### src/rtl/multiplier_controller_taint_track.sv
// Sequencing FSM for the taint-tracked shift-add multiplier: one LOAD cycle, then a fixed
// EXAM/SHIFT pair per multiplier bit, then a one-cycle DONE pulse. Strobes carry control taint.
module multiplier_controller_taint_track #(
  parameter int WIDTH = 1024
) (
  input  logic             clk,
  input  logic             reset,
  input  logic             start,
  input  logic             start_t,
  input  logic [WIDTH-1:0] multiplierReg,
  input  logic             multiplierReg_t,
  output logic             mdld,
  output logic             mrld,
  output logic             rsclear,
  output logic             mdld_t,
  output logic             mrld_t,
  output logic             rsclear_t,
  output logic             rsload,
  output logic             rsload_t,
  output logic             rsshr,
  output logic             rsshr_t,
  output logic             busy,
  output logic             done,
  output logic             done_t,
  output logic [2:0]       dbg_state_o,
  output logic             dbg_ctl_t_o
);

  localparam int SELW = $clog2(WIDTH);
  localparam int IDXW = SELW + 1;
  localparam logic [IDXW-1:0] LAST_IDX = IDXW'(WIDTH - 1);

  typedef enum logic [2:0] {
    S_IDLE  = 3'd0,
    S_LOAD  = 3'd1,
    S_EXAM  = 3'd2,
    S_SHIFT = 3'd3,
    S_DONE  = 3'd4
  } state_t;

  state_t          state_q;
  logic [IDXW-1:0] idx_q;
  logic            ctl_t_q;

  // Handshake: start is a level request with no ready; it is sampled only in IDLE and
  // dropped in every other state, so a request arriving while busy is simply lost.
  always_ff @(posedge clk) begin
    if (reset) begin
      state_q <= S_IDLE;
      idx_q   <= '0;
      ctl_t_q <= 1'b0;
    end else begin
      case (state_q)
        S_IDLE: begin
          if (start) begin
            state_q <= S_LOAD;
            idx_q   <= '0;
            ctl_t_q <= start_t;
          end
        end
        S_LOAD:  state_q <= S_EXAM;
        S_EXAM:  state_q <= S_SHIFT;
        S_SHIFT: begin
          if (idx_q == LAST_IDX) begin
            state_q <= S_DONE;
          end else begin
            idx_q   <= idx_q + 1'b1;
            state_q <= S_EXAM;
          end
        end
        S_DONE:  state_q <= S_IDLE;
        default: state_q <= S_IDLE;
      endcase
    end
  end

  logic in_load, in_exam, in_shift, in_done;

  assign in_load  = (state_q == S_LOAD);
  assign in_exam  = (state_q == S_EXAM);
  assign in_shift = (state_q == S_SHIFT);
  assign in_done  = (state_q == S_DONE);

  assign mdld    = in_load;
  assign mrld    = in_load;
  assign rsclear = in_load;
  // EXAM and SHIFT are distinct states, so rsload and rsshr can never overlap.
  assign rsload  = in_exam && multiplierReg[idx_q[SELW-1:0]];
  assign rsshr   = in_shift;
  assign done    = in_done;
  assign busy    = (state_q != S_IDLE);

  assign mdld_t    = in_load && ctl_t_q;
  assign mrld_t    = in_load && ctl_t_q;
  assign rsclear_t = in_load && ctl_t_q;
  // Only the add decision reads multiplier data; schedule timing never does.
  assign rsload_t  = in_exam && (ctl_t_q || multiplierReg_t);
  assign rsshr_t   = in_shift && ctl_t_q;
  assign done_t    = in_done && ctl_t_q;

  assign dbg_state_o = state_q;
  assign dbg_ctl_t_o = ctl_t_q;

endmodule

### config.mk
export PLATFORM = asap7
export DESIGN_NAME = multiplier_controller_taint_track
export DESIGN_NICKNAME = d
export VERILOG_FILES = /design/src/rtl/multiplier_controller_taint_track.sv
export SDC_FILE = /design/constraint.sdc
export NUM_CORES = 1
export LEC_CHECK = 0
export BUFFER_PORTS_ARGS = -buffer_cell BUFx4_ASAP7_75t_R
export CAP_MARGIN = 15
export CORE_AREA = 0.5 0.5 35.3 35.5
export CORNER = TC
export DETAILED_ROUTE_END_ITERATION = 10
export DIE_AREA = 0 0 35.8 36
export GPL_TIMING_DRIVEN = 0
export PLACE_DENSITY = 0.44
export SLEW_MARGIN = 20
export SYNTH_ARGS = -nofsm -noshare
export SYNTH_HDL_FRONTEND = slang
export SYNTH_SLANG_ARGS = --single-unit
### constraint.sdc
# times in ps, capacitances in fF
create_clock -name clk -period 610 [get_ports clk]
set_input_delay 61 -clock clk [delete_from_list [all_inputs] [get_ports clk]]
set_output_delay 61 -clock clk [all_outputs]
set_load 2 [all_outputs]
==> results.md, run 1 <==
- The flow ran to the end, and the final reports show no timing, DRC or antenna violations.
- The count of endpoints failing hold in the final timing report is 0.
- The total power of the final layout is 0.4181 mW.
- The most frequent cell on the critical path is BUFx6f_ASAP7_75t_R.
- After layout, the minimum clock period comes to 594.4 ps.
- The largest incremental delay on the critical path is 75 ps.
- The final worst clock skew is 2.490 ps.
- The detail-routed net length per standard cell is 4.941 um.
- At the worst endpoint, the arrival time is 533 ps.
- Relative to the synthesized area, the layout overhead comes to 63.23%.
- The part of the cycle the worst path needs is 97.44%.
- At the later pin of the worst-skew pair, clock insertion delay measures 46 ps.
- The overall die area is 1289 um^2.
- The total overflow left after global routing is 0.
- For this design the ratio of total power to cell area is 1375 nW/um^2.
- Ranked by total cell area, the synthesized netlist is headed by NAND2x1_ASAP7_75t_R (29%), OA211x2_ASAP7_75t_R (27%), INVx1_ASAP7_75t_R (9.8%), BUFx2_ASAP7_75t_R (6.9%), AO33x2_ASAP7_75t_R (4.1%).
- Registers take 4.389 um^2.
- The total of buffers placed on input and output ports is 1045.
- In this run, synthesis produced a sequential element count of 15.
- The H-tree depth is 1.
- Setup repair after global routing left no endpoint under its margin.
- The pin count of the biggest net entering global routing is 11.
- Summed over all cells, the static leakage comes to 310.1 nW.
- The height of the die is 36 um.
- The worst setup path is of the reg2out kind.
- The die is 35.80 um wide.
- Sequential cells were found to cover 2.347% of the synthesized design area.
- The Yosys warning count is 1.
- The CTS root buffer is BUFx8_ASAP7_75t_R.
- In this run, CTS created clock tree buffers numbering 3.
- The average cell area after synthesis is 0.08908 um^2.
- Across the run, the number of max-cap violations was 0.
- The number of global-route vias before repair is 23800.
- In this run the post-CTS setup repair buffer count came out at 0.
- Among all stages on the critical path, the largest delay is contributed by DFFHQNx2_ASAP7_75t_R.
- For the final routed database, the setup TNS stands at 0 ps.
- The critical path startpoint category is a flop.
- The post-cts hold buffer count is 0.
- STA classifies the critical path endpoint as a primary output.
- Global routing used 15.13% of the available tracks.
- The initial standard-cell utilization of the core is 15.41%.
- The required time at the worst-slack endpoint is 549 ps.
- After floorplanning, the core was sized to cover 1209 um^2.
- The number of top-level pins is 1046.
- The share of the synthesized area in the top cell type is 29.29%.
- The final RePlAce weighted congestion is 0.6350.
- Across all layers, the routed design uses 27020 vias.
- The share of total power in combinational logic is 84.3%.
- The repair_antennas step left the layout with diodes totalling 0.
- Setup violations remaining at the end of the flow were counted as 0.
- Internal power comes to 0.2771 mW.
- The ratio of cells with drive above 1 in the final layout is 57.23%.
- The number of remaining DRC errors is 0.
- The number of fill cells in the layout is 6288.
- Per report_power, the clock group accounts for 8.4% of the total.
- The net count reported at finish is 4170.
- The average via count per standard cell is 7.801.
- The first global-routing pass estimated 21.16 mm of wire.
- Of the total power, registers draw 7.3%.
- Headroom to the max-slew limit came out at 54.51%.
- In the final layout, the multi-input gates occupy 147.8 um^2.
- After detailed routing, the total wire length is 17.11 mm.
- The post-DP HPWL is 14.34 mm.
- The class of the tightest hold or removal check is in2reg.
- The clock passes through at most 2 buffers.
- VDD sags by at most 925.3 uV.
- The instance count of the mapped netlist is 2092.
- Walking the worst path, the cells encountered are BUFx6f -> NOR2x1 -> BUFx6f -> BUFx4f -> BUFx3 -> AO33x2 -> OR4x1 -> OA211x2 -> AOI221x1 -> AO211x2 -> AO31x2 -> BUFx4.
- The CTS tree is built.
- After floorplanning, the core was divided into 129 placement rows.
- The post-synthesis instance area is 186.3 um^2.
- After clock tree synthesis, the clock-pin slew on the worst setup and hold paths is 15 ps.
- The first routing iteration left 625 violations.
- The synthesized netlist net count is 3121.
- The remaining antenna violation count after routing is 0.
- The biggest area contributor in the post-synthesis netlist is NAND2x1_ASAP7_75t_R.
- The analysis attributes to net switching a power of 0.1406 mW.
- Counting every sink on the clock net gives 15.
- The largest driver fanout on the critical path is 10.
- The first-pass iteration count of the detailed router is 4.
- The actual transition at the worst max-transition pin is 145.6 ps.
- Based on the critical path, the design can be clocked at up to 1682 MHz.
- The final-report max-slew violation count came to 0.
- In this run switching power makes up 33.64% of total power.
- The number of different library cells used by synthesis comes to 36.
[routing by layer]
layer  wire length (um)  track usage [%]
M2                 6718            34.20
M3                 6740            25.63
M4                 2248            8.257
M5                 1399            6.971
M6                    0                0
M7                    2                0
[power by group through the flow]
stage               sequential (mW)  combinational, mW  clock [mW]
detailed placement           0.0315              0.350           0
floorplan                    0.0315              0.122           0
global placement             0.0315              0.350           0
finish                       0.0306              0.352      0.0350
global route                 0.0306              0.364      0.0363
CTS                          0.0307              0.352      0.0352
[sequential cells by signal, summed over array words and instances (netlist names)]
register / count
dbg_ctl_t_o: 1
dbg_state_o: 3
idx_q: 11
[worst max-delay path: cells and delay by family, from the launching register on]
family / cells / cell delay [ps]
flops: 1 / 75
buf+inv: 5 / 149
simple gates: 2 / 68
compound gates: 5 / 172
[final timing paths]
| path | slack [ps] | start | cells after the start | end |
|---|---|---|---|---|
| hold / removal | 56 | start_t | 2 | dbg_ctl_t_o |
| setup reg to reg | 169 | idx_q[2] | 9 | idx_q[1] |
| hold reg to reg | 63 | idx_q[10] | 2 | idx_q[10] |
| setup / recovery | 16 | idx_q[2] | 12 | rsload |
[cell usage in the layout, fill, tap and decap left out, types with 14 or more instances in the layout]
cell / n
AND3x1_ASAP7_75t_R: 23
AO21x1_ASAP7_75t_R: 39
AO33x2_ASAP7_75t_R: 53
BUFx2_ASAP7_75t_R: 142
BUFx3_ASAP7_75t_R: 49
BUFx4_ASAP7_75t_R: 1045
DFFHQNx1_ASAP7_75t_R: 14
INVx1_ASAP7_75t_R: 415
NAND2x1_ASAP7_75t_R: 624
OA211x2_ASAP7_75t_R: 426
OA21x2_ASAP7_75t_R: 21
OAI21x1_ASAP7_75t_R: 14
OR3x1_ASAP7_75t_R: 84
OR4x1_ASAP7_75t_R: 66
OR5x1_ASAP7_75t_R: 20
[layout make-up]
class                      instances  share of cell area [%]
multi-input combinational       1450                   48.58
clock buffer                       4                  0.2397
timing repair buffer            1045                   35.06
sequential                        15                   1.443
tap                              323                   3.097
inverter                         418                   6.040
buffer                           208                   5.541
[synthesized netlist by cell type]
library cell	count
INVx2_ASAP7_75t_R	1
AOI22x1_ASAP7_75t_R	3
AOI221x1_ASAP7_75t_R	6
OA21x2_ASAP7_75t_R	21
BUFx6f_ASAP7_75t_R	3
AND3x1_ASAP7_75t_R	23
BUFx3_ASAP7_75t_R	30
OA33x2_ASAP7_75t_R	5
OAI21x1_ASAP7_75t_R	14
AND4x2_ASAP7_75t_R	1
NAND3x1_ASAP7_75t_R	1
OAI22x1_ASAP7_75t_R	1
OR3x1_ASAP7_75t_R	84
AO21x1_ASAP7_75t_R	39
OR4x1_ASAP7_75t_R	66
NOR2x1_ASAP7_75t_R	8
OA211x2_ASAP7_75t_R	426
AO222x2_ASAP7_75t_R	2
NAND2x1_ASAP7_75t_R	624
AO33x2_ASAP7_75t_R	53
BUFx2_ASAP7_75t_R	176
AO31x2_ASAP7_75t_R	1
AO32x1_ASAP7_75t_R	1
AOI21x1_ASAP7_75t_R	9
INVx1_ASAP7_75t_R	416
AND2x2_ASAP7_75t_R	10
AOI211x1_ASAP7_75t_R	3
INVx3_ASAP7_75t_R	1
DFFHQNx1_ASAP7_75t_R	15
AO211x2_ASAP7_75t_R	2
AO221x1_ASAP7_75t_R	5
AND4x1_ASAP7_75t_R	7
NOR2x2_ASAP7_75t_R	2
OA31x2_ASAP7_75t_R	1
OR5x1_ASAP7_75t_R	20
OR2x2_ASAP7_75t_R	12
[timing repair]
action / CTS / global route
pin swaps: 0 / 0
resized for setup: 22 / 35
setup endpoints to repair: 1 / 1
[cell families after synthesis]
group	synth area share, %
and+or+nand+nor	41.28
buffers and inverters	18.36
AOI/OAI and AO/OA	38.01
DFF	2.347
[through the flow]
| stage | hold slack (ps) | setup slack (ps) | cell area (um^2) | util (%) | std cells |
|---|---|---|---|---|---|
| 6_report | 56.31 | 15.61 | 304.2 | 25.15 | 3463 |
| 5_1_grt | 55.59 | 1.268 | 304.2 | 25.15 | 3463 |
| 4_1_cts | 55.79 | 1.141 | 303.5 | 25.10 | 3464 |
| 3_5_place_dp | 61.40 | 12.56 | 302.4 | 25.01 | 3460 |
| 3_3_place_gp | 61.46 | 10.91 | 302.4 | 25.01 | 3460 |
| 2_1_floorplan | 58.95 | 168.3 | 186.3 | - | 2092 |
Note: power is estimated with default switching activity, not from simulation.
==> inputs of run 2 (changes only) <==
--- a/config.mk
+++ b/config.mk
@@ -7,12 +7,12 @@
 export LEC_CHECK = 0
 export BUFFER_PORTS_ARGS = -buffer_cell BUFx4_ASAP7_75t_R
 export CAP_MARGIN = 15
-export CORE_AREA = 0.5 0.5 35.3 35.5
+export CORE_AREA = 1 1 34.8 35
 export CORNER = TC
 export DETAILED_ROUTE_END_ITERATION = 10
 export DIE_AREA = 0 0 35.8 36
 export GPL_TIMING_DRIVEN = 0
-export PLACE_DENSITY = 0.44
+export PLACE_DENSITY = 0.46
 export SLEW_MARGIN = 20
 export SYNTH_ARGS = -nofsm -noshare
 export SYNTH_HDL_FRONTEND = slang
==> run 2 against run 1 <==
Net effect:
- via count is 0.41% lower
- clock skew shrank 0.13 ps
- core utilization is 1.5 points higher
- register-to-register slack better by 7 ps
- total power down 0.11%
- highest routed layer unchanged
==> results.md, run 2 (synthesis gave the netlist of run 1 again) <==
- The flow ran to the end, and the final reports show no timing, DRC or antenna violations.
- The cell that appears most often on the critical path is BUFx3_ASAP7_75t_R.
- In this run the worst path has a maximum fanout of 10.
- For this run, the top clock speed supported by timing is 1659 MHz.
- In the final timing run, aggregate negative setup slack is 0 ps.
- The critical setup path kind is reg2out.
- Summed over all cells, the static leakage comes to 309.3 nW.
- The count of endpoints failing hold in the final timing report is 0.
- The clock passes through at most 2 buffers.
- Across the run, the number of max-cap violations was 0.
- The power share of the sequential group is 7.4%.
- Clock skew on the completed layout was measured at 2.362 ps.
- The congestion estimate from routability-driven global placement came to 0.6436.
- In this run the remaining antenna-violating nets after routing total 0.
- The top cell types in the final layout, fill and taps aside, are BUFx4_ASAP7_75t_R (1045), NAND2x1_ASAP7_75t_R (624), OA211x2_ASAP7_75t_R (426).
- Of the total power, the clock network draws 8.4%.
- The net switching power is 0.1401 mW.
- The post-cts hold buffer count is 0.
- The switching power share of the total is 33.55%.
- For this block, the initial DRC count from the detailed router was 661.
- Setup slack on the critical path of the routed design comes to 7.119 ps.
- The kind of end point of the critical path is a primary output.
- The number of diodes is 0.
- For this design the ratio of total power to cell area is 1376 nW/um^2.
- The part of the cycle the worst path needs is 98.83%.
- The die is 36 um tall.
- The worst voltage drop across the vdd grid is 777.0 uV.
- Data on the critical path is required at its endpoint by 549 ps.
- The core footprint is 1139 um^2.
- For this design, the sink count on the clock tree is 15.
- For this run, the total global-route usage over all layers was measured as 15.31%.
- After clock tree synthesis, the clock-pin slew on the worst setup and hold paths is 15 ps.
- The average via count per standard cell is 7.799.
- The post-placement cell area is 302.1 um^2.
- The number of global-route vias before repair is 23940.
- The largest individual stage delay along the critical path comes from the cell OR5x1_ASAP7_75t_R.
- The path class of the tightest hold or removal check is in2reg.
- The overall die area is 1289 um^2.
- The insertion delay of the later-clocked pin in the worst-skew pair is 46 ps.
- The cell-internal power is 0.2772 mW.
- The net count reported at finish is 4167.
- The ratio of cells with drive above 1 in the final layout is 57.19%.
- The data arrival at the endpoint of the critical path is 542 ps.
- The post-route core utilization is 26.65%.
- The final instance area is 303.6 um^2.
- The CTS tree is built.
- The flip-flop count of the largest register after layout is 11.
- The pin count of the biggest net entering global routing is 20.
- During placement, the flow inserted port buffers numbering 1045.
- The number of remaining DRC errors is 0.
- The detailed-route via count is 26910.
- The post-DP HPWL is 14.53 mm.
- The total grt overflow is 0.
- The total setup violations reported at the end of the flow is 0.
- The die is 35.80 um wide.
- Compared with the post-synthesis result, the final layout area differs by 62.92%.
- Walking the worst path, the cells encountered are BUFx3 -> BUFx3 -> BUFx3 -> BUFx2 -> OA211x2 -> OR5x1 -> AO21x1 -> AOI221x1 -> AO211x2 -> AND4x1 -> AO31x2 -> BUFx4.
- The tree is rooted in a BUFx8_ASAP7_75t_R.
- The largest incremental delay on the critical path is 65 ps.
- The first-pass iteration count of the detailed router is 4.
- Clock tree synthesis inserted a total of 3 buffers.
- Subtracting the final worst setup slack from the clock period gives 602.9 ps.
- The share of total power in combinational logic is 84.3%.
- The register with the most flip-flops in the final layout is idx_q.
- Summed over all layers, the routed wires come to 17.27 mm.
- The first-pass GRT wire length is 21.45 mm.
- The actual transition at the worst max-transition pin is 123.8 ps.
- The H-tree depth is 1.
- STA classifies the critical path startpoint as a flop.
- Setup repair after global routing left no endpoint under its margin.
- The final-report max-slew violation count is 0.
- The detail-routed net length per standard cell is 5.006 um.
- The standard-cell row count is 125.
- Prior to clock tree synthesis, the placed netlist has a worst setup slack of 10.08 ps.
- 1046 I/O pins were placed.
- Measured against its own limit, the worst slew margin works out to 61.32%.
- For this configuration, the core starts out at a cell density of 16.36%.
- Buffers added to address setup during post-CTS repair amount to 0.
- Leaving out fill and tap cells, the most frequent cell in the layout is BUFx4_ASAP7_75t_R.
## run 2: changes by cell type in the layout (fill, tap and decap cells not counted), sizes merged
cell and delta:
BUF -3
## run 2: final timing paths
check | cells after the start | slack [ps] | end | startpoint
max | 12 | 7 | rsload | idx_q[0]
min | 2 | 57 | dbg_ctl_t_o | start_t
min reg2reg | 2 | 62 | idx_q[10] | idx_q[10]
max reg2reg | 10 | 176 | idx_q[1] | idx_q[3]
## run 2: worst max-delay path: cells and delay by family (launching register included)
family | cells | cell delay, ps
AOI/OAI and AO/OA | 5 | 153
and+or+nand+nor | 2 | 95
buffers and inverters | 5 | 176
DFF | 1 | 48
## run 2: repair_timing
item	CTS	global route
pin swaps	0	2
resized for setup	21	30
setup endpoints to repair	1	1
## run 2: layer usage
layer / vias to the layer above / wire length [um] / GRT usage [%]
M2: 14340 / 6541 / 33.32
M1: 9287 / - / -
M7: - / 17 / 0.1283
M3: 2503 / 6682 / 25.55
M5: 10 / 1603 / 8.084
M6: 6 / 1 / 0.004840
M4: 761 / 2425 / 9.197
## run 2: final cells by class
class	count	area [um^2]
multi-input combinational	1450	147.8
clock buffer	4	0.7290
inverter	418	18.37
tap	313	9.127
timing repair buffer	1045	106.7
fill	5987	835.5
buffer	205	16.58
sequential	15	4.389
## run 2: metrics by stage
stage                     hold WS (ps)  instances  power, mW
final                            57.13       3450     0.4176
after global routing             56.30       3450     0.4309
after CTS                        56.15       3453     0.4170
after detailed placement         61.12       3450     0.3816
after global placement           61.54       3450     0.3809
after floorplan                  58.95       2092     0.1530
## run 2: power groups by stage
stage	Clock (mW)	Sequential, mW	Combinational, mW
2_1_floorplan	0	0.0315	0.122
3_3_place_gp	0	0.0316	0.349
3_5_place_dp	0	0.0316	0.350
4_1_cts	0.0352	0.0307	0.351
5_1_grt	0.0360	0.0307	0.364
6_report	0.0349	0.0307	0.352
==> inputs of run 3 (changes only) <==
--- a/config.mk
+++ b/config.mk
@@ -7,12 +7,14 @@
 export LEC_CHECK = 0
 export BUFFER_PORTS_ARGS = -buffer_cell BUFx4_ASAP7_75t_R
 export CAP_MARGIN = 15
-export CORE_AREA = 1 1 34.8 35
+export CELL_PAD_IN_SITES_DETAIL_PLACEMENT = 1
+export CELL_PAD_IN_SITES_GLOBAL_PLACEMENT = 2
+export CORE_AREA = 1 1 34.4 34.6
 export CORNER = TC
 export DETAILED_ROUTE_END_ITERATION = 10
-export DIE_AREA = 0 0 35.8 36
+export DIE_AREA = 0 0 35.4 35.6
 export GPL_TIMING_DRIVEN = 0
-export PLACE_DENSITY = 0.46
+export PLACE_DENSITY = 0.73
 export SLEW_MARGIN = 20
 export SYNTH_ARGS = -nofsm -noshare
 export SYNTH_HDL_FRONTEND = slang
==> run 3 against run 2 <==
Net effect:
- sequential power about the same
- worst setup slack improved by 10 ps
- hold slack about the same
- via count about the same
- final area increased by 0.11%
- critical path type unchanged
- combinational power about the same
- total power increased by 0.15%
==> results.md, run 3 (synthesis gave the netlist of run 1 again) <==
- The flow ran to the end, and the final reports show no timing, DRC or antenna violations.
- The final-report max-slew violation count is 0.
- In this run the worst hold path is classified as in2reg.
- At the pin with the least slew margin, the transition time is 145.0 ps.
- STA classifies the critical path startpoint as a flop.
- The data arrival at the endpoint of the critical path is 532 ps.
- The H-tree depth is 1.
- The worst-case register-to-register setup slack is 177 ps.
- The relative area change from synthesis to final layout is 63.09%.
- The insertion delay of the later-clocked pin in the worst-skew pair is 46 ps.
- Summing over every cut layer, the via total after detailed routing is 26890.
- The total grt overflow is 0.
- The time the worst path needs with I/O delays and setup is 592.9 ps.
- For this run, design rule violations remaining after detail routing come to 0.
- The average via count per standard cell is 7.799.
- Setup violations remaining at the end of the flow were counted as 0.
- The floorplan die width is 35.40 um.
- The number of antenna diodes in the final layout is 0.
- Clock-pin slew was measured on the worst setup and hold paths at 16 ps.
- The flip-flop count of the largest register after layout is 11.
- The detail-routed net length per standard cell is 5.015 um.
- Across the VDD grid, the largest voltage drop is 1438 uV.
- Entering global routing, the biggest net connects 20 pins.
- The count of endpoints failing hold in the final timing report is 0.
- The top register by number of flip-flops is idx_q.
- The routed design has 17.29 mm of wire.
- The number of clock buffers added by TritonCTS is 3.
- The first routing iteration left 653 violations.
- The die is 35.60 um tall.
- The CTS sink count is 15.
- The completed layout was analyzed and its total power is 0.4183 mW.
- TritonCTS built the clock tree.
- Once detail routing completed, the nets flagged for antenna violations numbered 0.
- The length of routed M3 wiring is 6.850 mm.
- The critical setup path kind is reg2out.
- Once detailed placement completed, the half-perimeter wirelength came to 14.57 mm.
- The deepest clock path buffer count is 2.
- The normalized max-slew margin is 54.68%.
- The static leakage power is 310.9 nW.
- The standard-cell row count is 124.
- The first-pass iteration count of the detailed router is 4.
- The largest driver fanout on the critical path is 10.
- The number of max-cap violations is 0.
- The part of the cycle the worst path needs is 97.19%.
- Setup repair after global routing left no endpoint under its margin.
- Power spread over the standard cell area amounts to 1376 nW/um^2.
- The post-route netlist has 57.19% of its cells at a drive strength greater than 1.
- The total of buffers placed on input and output ports is 1045.
- Summed over all nets, wire length on M4 after detailed routing comes to 2.099 mm.
- The CTS root buffer is BUFx8_ASAP7_75t_R.
- The final worst clock skew is 2.944 ps.
- The maximum frequency from static timing analysis is 1687 MHz.
- The core footprint is 1117 um^2.
- The top cell types in the final layout, fill and taps aside, are BUFx4_ASAP7_75t_R (1045), NAND2x1_ASAP7_75t_R (624), OA211x2_ASAP7_75t_R (426).
- The leading cell type in the layout, fill and taps excluded is BUFx4_ASAP7_75t_R.
- The kind of end point of the critical path is a primary output.
- The first global-routing pass estimated 21.54 mm of wire.
- The filler-free cell count of the finished design is 3448.
- During I/O placement, the number of pins put on the boundary was 1046.
- The number of global-route vias before repair is 24680.
- Counting tap cells, the placed design contains a total of 3448 instances.
- For this block, wires on M2 add up to 6.720 mm.
- The net count reported at finish is 4167.
- The initial standard-cell utilization of the core is 16.68%.
- The final RePlAce weighted congestion is 0.6212.
- For this run, the total global-route usage over all layers was measured as 15.70%.
- The overall die area is 1260 um^2.
- The required time at the worst-slack endpoint is 549 ps.
==> run 3: path summary, 6_finish.rpt <==
kind	start	endpoint	depth (start not counted)
min	start_t	dbg_ctl_t_o	2
max reg2reg	idx_q[2]	idx_q[1]	9
min reg2reg	idx_q[10]	idx_q[10]	2
max	idx_q[2]	rsload	11
==> run 3: stage by stage <==
stage | hold slack, ps | util (%) | instance area, um^2 | TNS [ps] | setup slack [ps]
2_1_floorplan | 58.95 | - | 186.3 | 0 | 168.3
3_3_place_gp | 60.61 | 27.04 | 302.1 | -6.201 | -6.201
3_5_place_dp | 61.91 | 27.04 | 302.1 | -5.193 | -5.193
4_1_cts | 54.97 | 27.13 | 303.1 | 0 | 0.03547
5_1_grt | 56.90 | 27.20 | 303.9 | 0 | 0.1220
6_report | 57.17 | 27.20 | 303.9 | 0 | 17.14
==> run 3: layer usage <==
layer / up-vias / global-route usage (%)
M3: 2374 / 27.05
M6: 0 / 0
M4: 718 / 8.266
M7: - / 0
M1: 9287 / -
M2: 14500 / 34.15
M5: 12 / 8.286
==> run 3: final cells by class <==
type                            instances  area [um^2]
Fill cell                            6859        813.4
Multi-Input combinational cell       1450        147.8
Timing Repair Buffer                 1046        106.7
Inverter                              418        18.37
Buffer                                204        16.87
Tap cell                              311        9.069
Sequential cell                        15        4.389
Clock buffer                            4       0.7290
==> run 3: critical path, stage by stage (launching register included) <==
cell and delay, ps:
DFFHQNx2_ASAP7_75t_R 80, AND2x2_ASAP7_75t_R 34, BUFx2_ASAP7_75t_R 41, BUFx4f_ASAP7_75t_R 39, BUFx2_ASAP7_75t_R 41, OA211x2_ASAP7_75t_R 46
OR5x1_ASAP7_75t_R 48, AO21x1_ASAP7_75t_R 27, AOI221x1_ASAP7_75t_R 27, AO211x2_ASAP7_75t_R 36, AO31x2_ASAP7_75t_R 21, BUFx4_ASAP7_75t_R 26
==> run 3: timing repair <==
action	in CTS	in global routing
pin swaps	1	4
hold buffers	0	0
gates resized for setup	29	42
setup buffers	1	0
setup endpoints to repair	1	1
==> run 3: power by group <==
part | internal (mW) | total [mW] | leakage [nW] | switching [mW]
Clock | 0.0236 | 0.0348 | 1.02 | 0.0112
Sequential | 0.0300 | 0.0306 | 3.36 | 0.000672
Combinational | 0.224 | 0.353 | 307 | 0.129
